--- config.mk ---
export PLATFORM = ihp-sg13g2
export DESIGN_NAME = reg_cmd_seq
export DESIGN_NICKNAME = d
export VERILOG_FILES = /design/src/rtl/reg_cmd_seq.sv
export SDC_FILE = /design/constraint.sdc
export NUM_CORES = 1
export LEC_CHECK = 0
export BUFFER_PORTS_ARGS = -buffer_cell sg13g2_buf_4
export CORE_AREA = 18 18 81 84
export DETAILED_ROUTE_END_ITERATION = 6
export DIE_AREA = 0 0 99 102
export PLACE_DENSITY_LB_ADDON = 0.2
export SYNTH_ARGS = -nofsm -noshare
export SYNTH_HDL_FRONTEND = slang
export SYNTH_SLANG_ARGS = --single-unit
--- constraint.sdc ---
create_clock -name clk -period 1.5 [get_ports clk]
set_clock_uncertainty 0.2 [all_clocks]
set_input_delay 0.3 -clock clk [delete_from_list [all_inputs] [get_ports clk]]
set_output_delay 0.3 -clock clk [all_outputs]
set_load 0.1 [all_outputs]
--- src/rtl/reg_cmd_seq.sv ---
// reg_cmd_seq
// Command sequencer sitting in front of a 4-bit universal register.
// Each accepted command is expanded into a train of single-cycle control
// strobes (cl/ld/inc/dec/sr/sl) with matching serial fill bits, so that
// "increment by N", "shift by N" and "rotate by N" become N strobe cycles.
//
// Ports:
//   clk, rst_n          clock (rising edge), asynchronous active-low reset
//   cmd_valid/cmd_ready command handshake; ready only while idle
//   cmd_op              0 NOP, 1 CLR, 2 LOAD, 3 INC, 4 DEC, 5 SHR, 6 SHL, 7 ROR
//   cmd_arg             LOAD data, or repeat count for INC/DEC/SHR/SHL/ROR
//   cmd_fill            serial fill bit for SHR/SHL
//   abort               cancels the remaining strobes of the running command
//   reg_q               register output fed back (ROR fill source)
//   cl..sl, ir, il      register control strobes and serial fill bits
//   ld_data             parallel-load data, valid while ld is high
//   busy, done          command in progress / one-cycle completion pulse
module reg_cmd_seq #(
  parameter int DATA_W = 4
) (
  input  logic              clk,
  input  logic              rst_n,
  input  logic              cmd_valid,
  output logic              cmd_ready,
  input  logic [2:0]        cmd_op,
  input  logic [DATA_W-1:0] cmd_arg,
  input  logic              cmd_fill,
  input  logic              abort,
  input  logic [DATA_W-1:0] reg_q,
  output logic              cl,
  output logic              ld,
  output logic              inc,
  output logic              dec,
  output logic              sr,
  output logic              sl,
  output logic              ir,
  output logic              il,
  output logic [DATA_W-1:0] ld_data,
  output logic              busy,
  output logic              done
);

  localparam logic [2:0] OP_NOP  = 3'd0;
  localparam logic [2:0] OP_CLR  = 3'd1;
  localparam logic [2:0] OP_LOAD = 3'd2;
  localparam logic [2:0] OP_INC  = 3'd3;
  localparam logic [2:0] OP_DEC  = 3'd4;
  localparam logic [2:0] OP_SHR  = 3'd5;
  localparam logic [2:0] OP_SHL  = 3'd6;
  localparam logic [2:0] OP_ROR  = 3'd7;

  typedef enum logic [1:0] {
    IDLE = 2'd0,
    RUN  = 2'd1,
    FIN  = 2'd2
  } state_t;

  state_t            state, state_next;
  logic [2:0]        op_q, op_next;
  logic [DATA_W-1:0] arg_q, arg_next;
  logic              fill_q, fill_next;
  logic [DATA_W-1:0] count_q, count_next;
  logic [DATA_W-1:0] accept_count;

  // Only bit 0 of the feedback is used (ROR fill); the rest is dropped here.
  logic unused_reg_bits;
  assign unused_reg_bits = ^reg_q[DATA_W-1:1];

  assign cmd_ready = (state == IDLE);
  assign busy      = (state != IDLE);

  // State and latched command. Reset clears everything at once, which also
  // kills any strobe train in flight because the strobes decode this state.
  always_ff @(posedge clk or negedge rst_n) begin
    if (!rst_n) begin
      state   <= IDLE;
      op_q    <= 3'd0;
      arg_q   <= '0;
      fill_q  <= 1'b0;
      count_q <= '0;
    end else begin
      state   <= state_next;
      op_q    <= op_next;
      arg_q   <= arg_next;
      fill_q  <= fill_next;
      count_q <= count_next;
    end
  end

  // Number of strobe cycles a newly accepted command expands into.
  always_comb begin
    accept_count = cmd_arg;
    case (cmd_op)
      OP_NOP:          accept_count = '0;
      OP_CLR, OP_LOAD: accept_count = DATA_W'(1);
      default:         accept_count = cmd_arg;
    endcase
  end

  // Next-state logic and strobe decode. Strobes only ever come from RUN and
  // the latched opcode; ROR takes its fill straight from the register so each
  // step sees the value left by the previous strobe.
  always_comb begin
    state_next = state;
    op_next    = op_q;
    arg_next   = arg_q;
    fill_next  = fill_q;
    count_next = count_q;
    cl         = 1'b0;
    ld         = 1'b0;
    inc        = 1'b0;
    dec        = 1'b0;
    sr         = 1'b0;
    sl         = 1'b0;
    ir         = 1'b0;
    il         = 1'b0;
    ld_data    = '0;
    done       = 1'b0;
    case (state)
      IDLE: begin
        if (cmd_valid) begin
          op_next    = cmd_op;
          arg_next   = cmd_arg;
          fill_next  = cmd_fill;
          count_next = accept_count;
          if (cmd_op == OP_NOP || accept_count == '0) begin
            state_next = FIN;
          end else begin
            state_next = RUN;
          end
        end
      end
      RUN: begin
        case (op_q)
          OP_CLR:  cl = 1'b1;
          OP_LOAD: begin
            ld      = 1'b1;
            ld_data = arg_q;
          end
          OP_INC:  inc = 1'b1;
          OP_DEC:  dec = 1'b1;
          OP_SHR: begin
            sr = 1'b1;
            ir = fill_q;
          end
          OP_ROR: begin
            sr = 1'b1;
            ir = reg_q[0];
          end
          OP_SHL: begin
            sl = 1'b1;
            il = fill_q;
          end
          default: ;
        endcase
        count_next = count_q - DATA_W'(1);
        if (count_q == DATA_W'(1) || abort) begin
          done       = 1'b1;
          state_next = IDLE;
        end
      end
      FIN: begin
        done       = 1'b1;
        state_next = IDLE;
      end
      default: state_next = IDLE;
    endcase
  end

endmodule

==> flow_summary.yaml, run 1 <==
routing:
  drc: 0
  drt_iter0_markers: 51
  totalWireLength_um: 2991
  drtAntennaViolNets: 0
  wl_metal3_um: 1271
  wl_metal4_um: 84
  wl_per_cell_um: 23.37
  vias_per_cell: 5.711
  dr_total_vias: 731
  drtPass1Iterations: 4
  drt-metal2-wl_um: 1634
sta:
  rsz0062_at_grt: "yes"
  finalCritPeriodShare_pct: 104.3
  setup_viol: 7
  hold_violations: 0
  setup_slack_ns: -0.06432
  hold-worst-slack_ns: 0.09723
  setup_tns_ns: -0.2669
  slew_headroom_pct: 90.73
  drv_fanout: 0
  tightestPinTransition_ns: 0.2324
  slew_violations: 0
  fmax_ghz: 0.6393
  min_period_ns: 1.564
setup_path:
  path_delay_family: "simple AND/OR/NAND/NOR gates"
  critPathCaptureType: "output port"
  crit_path_frequent_cell: "buf_1"
  crit_slowest_cell: "dfrbpq_2"
  crit_path_start_kind: "flip-flop"
  crit_fanout: 3
  critPathRequiredTime_ns: 1.00
  path_class: "flip-flop to output port"
  arrival_ns: 1.06
  path_buf_inv: 3
  path_cells: "nor2b_2 -> buf_1 -> buf_1 -> and3_1 -> and2_2 -> buf_8"
  worst_path_largest_cell_delay_ns: 0.20
cells_and_area:
  fin_util_pct: 52.35
  diodes: 0
  syn_to_final_growth_pct: 46.27
  fillCellCount: 236
  layout-drive-gt1-share_pct: 36.72
  final_cell_count_no_fill: 128
  fin_nets: 145
floorplan:
  die_h_um: 102
  coreArea_um2: 4010
  rows: 17
  boundaryPins: 31
  taps: 0
  die_w_um: 99
  start_util_pct: 35.79
  die_area_um2: 10100
run:
  drv_cap: 0
synthesis:
  yosysUniqueCellTypes: 26
  synth_warnings: 1
  yosys.area_share.simple_pct: 29.08
  synth_comb_area_leader: "simple AND/OR/NAND/NOR gates"
  synth_seq_area_share_pct: 47.79
  synth_xor_area_share_pct: 0
  synth_mux_area_share_pct: 10.11
  synth_nets: 100
  ys_ff_latch: 14
  synth_area_um2: 1435
  netlist_instances: 84
  synth-compound-area-share_pct: 8.847
  ys.flop_type: "dfrbpq_1"
  syn_area_per_cell_um2: 17.09
global_routing:
  grt_max_degree: 9
  grt_pass1_vias: 769
  antenna_found_initial: 0
  grtUsageTotal_pct: 4.276
  grt_pass1_wl_um: 4730
  grt_overflow: 0
run_status:
  violations: "negative setup slack"
  status: "finished, violations left"
clocking:
  clkTransAtPathRegs_ns: 0.08
  cts_max_level: 1
  cts_hold_buf: 0
  cts_made_buffers: 3
  cts_root_buf: "buf_2"
  worstSkewPairLatency_ns: 0.17
  tritoncts: "done"
  cts_buffer_depth: 2
  cts_sinks: 14
min_path:
  hold_path_class: "flip-flop to flip-flop"
pwr:
  p_leak_nw: 137.1
  p_per_area_nw_per_um2: 834.8
  vdd_drop_max_v: 0.02212
  totalPowerFinal_w: 0.001752
placement:
  io_buffers: 27
  hpwlAfterDp_um: 2482
  place.gp.congestion: 0.4734
  dp.cells: 117
cells in the mapped netlist (2+ instances only):
master | count | area [um^2]
inv_2 | 2 | 14.52
a21oi_1 | 2 | 18.14
nor3_1 | 4 | 36.29
and2_1 | 7 | 63.50
nand3_1 | 5 | 45.36
and3_1 | 4 | 50.80
mux2_1 | 8 | 145.2
o21ai_1 | 5 | 45.36
inv_1 | 4 | 21.77
nand2b_1 | 3 | 27.22
nor2_1 | 5 | 36.29
nand2_1 | 6 | 43.55
dfrbpq_1 | 14 | 685.8
a21o_1 | 3 | 38.10
metrics by stage:
| stage | worst slack [ns] | instance area, um^2 |
|---|---|---|
| floorplan | -0.6095 | 1459 |
| global placement | 0.05462 | 1878 |
| detailed placement | 0.04779 | 1878 |
| CTS | -0.05068 | 1998 |
| global route | -0.1430 | 2099 |
| finish | -0.06432 | 2099 |
repair_timing:
action,CTS,global route
resized for setup,7,8
endpoints found under the hold margin,0,0
endpoints found under the setup margin,6,11
setup buffers,3,4
pin swaps,5,7
flip-flops by register name, indices dropped and copies added, names as in the netlist:
register / cells
op_q: 3
arg_q: 4
fill_q: 1
state: 2
count_q: 4
path summary, 6_finish.rpt:
check | from | end | slack [ns] | depth (start not counted)
worst max-delay path | state[0] | ir | -0.06 | 6
worst max register to register | state[0] | count_q[0] | 0.21 | 7
min in group asynchronous | rst_n | arg_q[3] | 0.12 | 1
max in group asynchronous | rst_n | state[1] | 0.68 | 2
worst min-delay path | arg_q[0] | arg_q[0] | 0.1 | 2
worst min register to register | arg_q[0] | arg_q[0] | 0.1 | 2
cell families (layout without fill, tap and decap cells):
logic type | after synthesis | count (layout)
multiplexers | 8 | 8
flip-flops | 14 | 14
buffers and inverters | 7 | 51
AND/OR/NAND/NOR | 43 | 43
AO/OA/AOI/OAI | 12 | 12
per-layer routing:
metal / global-route usage (%) / part of all wire, %
Metal5: 0 / 0
Metal4: 0.2351 / 2.8
Metal3: 5.983 / 42
Metal2: 11.47 / 55
cell type report:
cell class	count	area (um^2)	share of cell area (%)
Multi-Input combinational cell	63	711.2	33.88
Sequential cell	14	689.5	32.84
Timing Repair Buffer	41	624.2	29.73
Inverter	6	39.92	1.901
Clock buffer	4	34.47	1.642
cell usage in the layout (no fill, tap or decap), types with 3 or more instances in the layout:
cell type,n
buf_4,15
mux2_1,8
buf_8,11
o21ai_1,5
nor2_1,5
nand2_1,5
and3_1,4
nand3_1,5
buf_1,15
nor3_1,3
and2_2,6
a21o_1,3
inv_1,4
buf_2,3
nand2b_1,3
dfrbpq_1,12
worst reg2reg max path, delay by kind of cell (launching register included):
family	cells	stage delay (ns)
AND/OR/NAND/NOR	4	0.46
buffers and inverters	3	0.32
flip-flops	1	0.20
report_power, final:
part | internal, W | switching (W)
clock network | 0.0000476 | 0.0000719
registers | 0.000716 | 0.0000696
logic | 0.000346 | 0.000500
(Power assumes the default switching activity.)
==> run 2, diff against run 1 <==
Settings changed: CTS_BUF_LIST from default to sg13g2_buf_2 sg13g2_buf_4 sg13g2_buf_8.
==> flow_summary.yaml, run 2 (synthesis results as in run 1) <==
floorplan:
  rows: 17
  die_area_um2: 10100
  taps: 0
  die_w_um: 99
  coreArea_um2: 4010
  boundaryPins: 31
  start_util_pct: 35.79
  die_h_um: 102
setup_path:
  crit_path_start_kind: "flip-flop"
  critPathRequiredTime_ns: 1.00
  path_buf_inv: 3
  arrival_ns: 1.06
  crit_fanout: 3
  worst_path_largest_cell_delay_ns: 0.20
  path_delay_family: "simple AND/OR/NAND/NOR gates"
  path_cells: "nor2b_2 -> buf_1 -> buf_1 -> and3_1 -> and2_2 -> buf_8"
  crit_path_frequent_cell: "buf_1"
  critPathCaptureType: "output port"
  crit_slowest_cell: "dfrbpq_2"
  path_class: "flip-flop to output port"
sta:
  hold_violations: 0
  hold-worst-slack_ns: 0.09660
  slew_headroom_pct: 90.70
  setup_slack_ns: -0.06243
  finalCritPeriodShare_pct: 104.2
  setup_viol: 7
  tightestPinTransition_ns: 0.2331
  fmax_ghz: 0.6400
  setup_tns_ns: -0.2570
  rsz0062_at_grt: "yes"
  min_period_ns: 1.562
  slew_violations: 0
  drv_fanout: 0
cells_and_area:
  top_regs: "arg_q x4, count_q x4, op_q x3"
  fin_util_pct: 52.40
  fin_nets: 145
  syn_to_final_growth_pct: 46.40
  ff_latch_area_um2: 689.5
  final_cell_area_um2: 2101
  layout_common_cells: "buf_4 (15), buf_1 (14), dfrbpq_1 (12)"
  final_common_cell: "buf_4"
  fillCellCount: 236
  layout-drive-gt1-share_pct: 37.50
  diodes: 0
  multi_input_area_um2: 711.2
routing:
  wl_metal3_um: 1240
  drc: 0
  totalWireLength_um: 2978
  drtAntennaViolNets: 0
  drt-metal2-wl_um: 1587
  wl_per_cell_um: 23.27
  dr_total_vias: 732
  vias_per_cell: 5.719
  drtPass1Iterations: 4
  wl_metal4_um: 149
  drt_iter0_markers: 51
global_routing:
  grt_pass1_vias: 771
  grtUsageTotal_pct: 4.307
  grt_overflow: 0
  grt_max_degree: 9
  antenna_found_initial: 0
  grt_pass1_wl_um: 4752
pwr:
  totalPowerFinal_w: 0.001756
  comb_power_share_pct: 48.2
  p_seq_share_pct: 44.8
  internal_power_w: 0.001115
  p_leak_nw: 137.2
  vdd_drop_max_v: 0.02216
  p_per_area_nw_per_um2: 835.9
  power.switching_w: 0.0006407
  switching_share_pct: 36.48
  clkPwrFrac_pct: 7.1
clocking:
  cts_hold_buf: 0
  cts_root_buf: "buf_2"
  cts_sinks: 14
  tritoncts: "done"
  cts_max_level: 1
  cts_buffer_depth: 2
  worstSkewPairLatency_ns: 0.17
  cts_made_buffers: 3
  clkTransAtPathRegs_ns: 0.08
run:
  drv_cap: 0
run_status:
  status: "finished, violations left"
  violations: "negative setup slack"
min_path:
  hold_path_class: "flip-flop to flip-flop"
placement:
  place_area_um2: 1878
  place.gp.congestion: 0.4734
  io_buffers: 27
  hpwlAfterDp_um: 2482
==> run 2: cell count changes in the layout (fill, tap and decap cells not counted) <==
cell / change
buf_1: -1
buf_2: +1
==> run 2: area by class of cell <==
type | count | area share, %
timing repair buffer | 41 | 29.71
inverter | 6 | 1.900
clock buffer | 4 | 1.727
sequential | 14 | 32.82
multi-input combinational | 63 | 33.85
==> run 2: layer usage <==
metal | share of wire [%] | track usage (%) | up-vias
Metal4 | 5.0 | 0.2351 | 0
Metal1 | - | - | 392
Metal5 | 0 | 0 | -
Metal2 | 53 | 11.47 | 316
Metal3 | 42 | 6.094 | 24
==> run 2: repair_timing <==
action | 4_1_cts | 5_1_grt
pin swaps | 5 | 7
setup buffers | 3 | 4
gates resized for setup | 7 | 8
endpoints found under the setup margin | 6 | 12
==> run 2: final timing paths <==
path,start,endpoint,slack (ns),depth (start not counted)
worst min register to register,arg_q[0],arg_q[0],0.1,2
max in group asynchronous,rst_n,state[1],0.68,2
worst max-delay path,state[0],ir,-0.06,6
worst min-delay path,arg_q[0],arg_q[0],0.1,2
min in group asynchronous,rst_n,arg_q[3],0.13,1
worst max register to register,state[0],count_q[0],0.22,7
==> run 2: tightest hold or removal path, cell delays in order, from the launching register on <==
cell      delay, ns
dfrbpq_1       0.20
nand2_1        0.04
o21ai_1        0.04
==> run 2: per-stage QoR <==
| stage | setup WS, ns | std cells |
|---|---|---|
| after floorplan | -0.6095 | 84 |
| after global placement | 0.05462 | 117 |
| after detailed placement | 0.04779 | 117 |
| after CTS | -0.05083 | 124 |
| after global routing | -0.1474 | 128 |
| final | -0.06243 | 128 |
==> run 2: power by group through the flow <==
stage | Clock, W | Combinational [W] | Sequential (W)
after floorplan | 0 | 0.000551 | 0.000791
after global placement | 0 | 0.000746 | 0.000792
after CTS | 0.000131 | 0.000795 | 0.000783
final | 0.000125 | 0.000846 | 0.000786
after global routing | 0.000145 | 0.000905 | 0.000802
after detailed placement | 0 | 0.000760 | 0.000792
==> run 3, diff against run 2 <==
Clock period 1.5 ns to 1.85 ns, I/O delays scaled along.
==> flow_summary.yaml, run 3 (synthesis results as in run 1) <==
clocking:
  clkTransAtPathRegs_ns: 0.07
  cts_sinks: 14
  cts_max_level: 1
  worstSkewPairLatency_ns: 0.18
  tritoncts: "done"
  cts_made_buffers: 3
  cts_root_buf: "buf_2"
  cts_buffer_depth: 2
global_routing:
  grt_max_degree: 9
  antenna_found_initial: 0
  grt_pass1_vias: 702
  grt_pass1_wl_um: 4485
  grt_overflow: 0
  grtUsageTotal_pct: 4.130
setup_path:
  crit_path_start_kind: "flip-flop"
  path_class: "flip-flop to output port"
  arrival_ns: 1.21
  crit_fanout: 7
  critPathCaptureType: "output port"
  critPathRequiredTime_ns: 1.28
  reg2reg_depth: 4
pwr:
  p_per_area_nw_per_um2: 702.2
  vdd_drop_max_v: 0.004111
  p_leak_nw: 144.7
sta:
  tightestPinTransition_ns: 0.1915
  fmax_ghz: 0.5621
  setup_slack_ns: 0.07087
  slew_headroom_pct: 92.36
  hold_violations: 0
  slew_violations: 0
  min_period_ns: 1.779
  drv_fanout: 0
  finalCritPeriodShare_pct: 96.17
  setup_viol: 0
floorplan:
  coreArea_um2: 4010
  boundaryPins: 31
  rows: 17
  die_h_um: 102
  start_util_pct: 35.79
  die_area_um2: 10100
  die_w_um: 99
  taps: 0
run_status:
  status: "complete, no violations"
cells_and_area:
  final_cell_area_um2: 1903
  top_regs: "arg_q x4, count_q x4, op_q x3"
  layout_common_cells: "buf_4 (27), dfrbpq_1 (13), mux2_1 (8)"
  diodes: 0
  fin_nets: 138
  syn_to_final_growth_pct: 32.62
  final_common_cell: "buf_4"
  layout-drive-gt1-share_pct: 37.19
  fin_util_pct: 47.47
placement:
  place_area_um2: 1836
  io_buffers: 27
  place.gp.congestion: 0.4861
  dpl_worst_slack_ns: 0.1980
  hpwlAfterDp_um: 2381
routing:
  dr_total_vias: 677
  wl_per_cell_um: 23.73
  drtAntennaViolNets: 0
  drc: 0
  drt_iter0_markers: 42
  drtPass1Iterations: 4
  vias_per_cell: 5.595
  totalWireLength_um: 2871
min_path:
  holdPathStages: 2
  hold_path_class: "flip-flop to flip-flop"
run:
  drv_cap: 0
-- run 3: final timing paths --
| path | slack (ns) | startpoint | to |
|---|---|---|---|
| worst max-delay path | 0.07 | state[0] | ld_data[0] |
| worst min-delay path | 0.1 | arg_q[0] | arg_q[0] |
| worst max register to register | 0.66 | state[1] | op_q[0] |
| worst min register to register | 0.1 | arg_q[0] | arg_q[0] |
| max in group asynchronous | 0.99 | rst_n | op_q[1] |
| min in group asynchronous | 0.20 | rst_n | count_q[2] |
-- run 3: timing repair --
action | 4_1_cts | 5_1_grt
pin swaps | 1 | 1
hold buffers | 0 | 0
setup endpoints to repair | 4 | 5
gates resized for setup | 0 | 0
setup buffers | 0 | 4
-- run 3: report_power, final --
part	switching, W	total, W	internal, W
registers	0.0000707	0.000649	0.000579
logic	0.000367	0.000583	0.000216
clock network	0.0000612	0.000104	0.0000429
total	0.000499	0.00134	0.000838
-- run 3: metrics by stage --
stage	hold slack, ns	TNS (ns)	std cells	total power, W
finish	0.09651	0	121	0.001337
global route	0.1390	-0.05305	121	0.001406
CTS	0.09966	0	117	0.001332
detailed placement	0.07909	0	113	0.001234
global placement	0.08117	0	113	0.001229
floorplan	0.06140	-1.521	84	0.001081
-- run 3: critical path, cell delays in order (launching register included) --
cell	delay, ns
dfrbpq_2	0.24
nor2b_2	0.18
inv_2	0.08
nor4_2	0.14
buf_2	0.13
and2_2	0.11
buf_4	0.16
-- run 3: metal layers --
layer,GRT usage [%],wire (um),up-vias
Metal4,0,12,0
Metal2,9.638,1475,299
Metal5,0,0,-
Metal1,-,-,376
Metal3,7.098,1382,2
-- run 3: final cells by class --
type	instances	area (um^2)
clock buffer	4	36.29
timing repair buffer	34	444.5
fill	242	2107
multi-input combinational	63	698.5
inverter	6	36.29
sequential	14	687.7
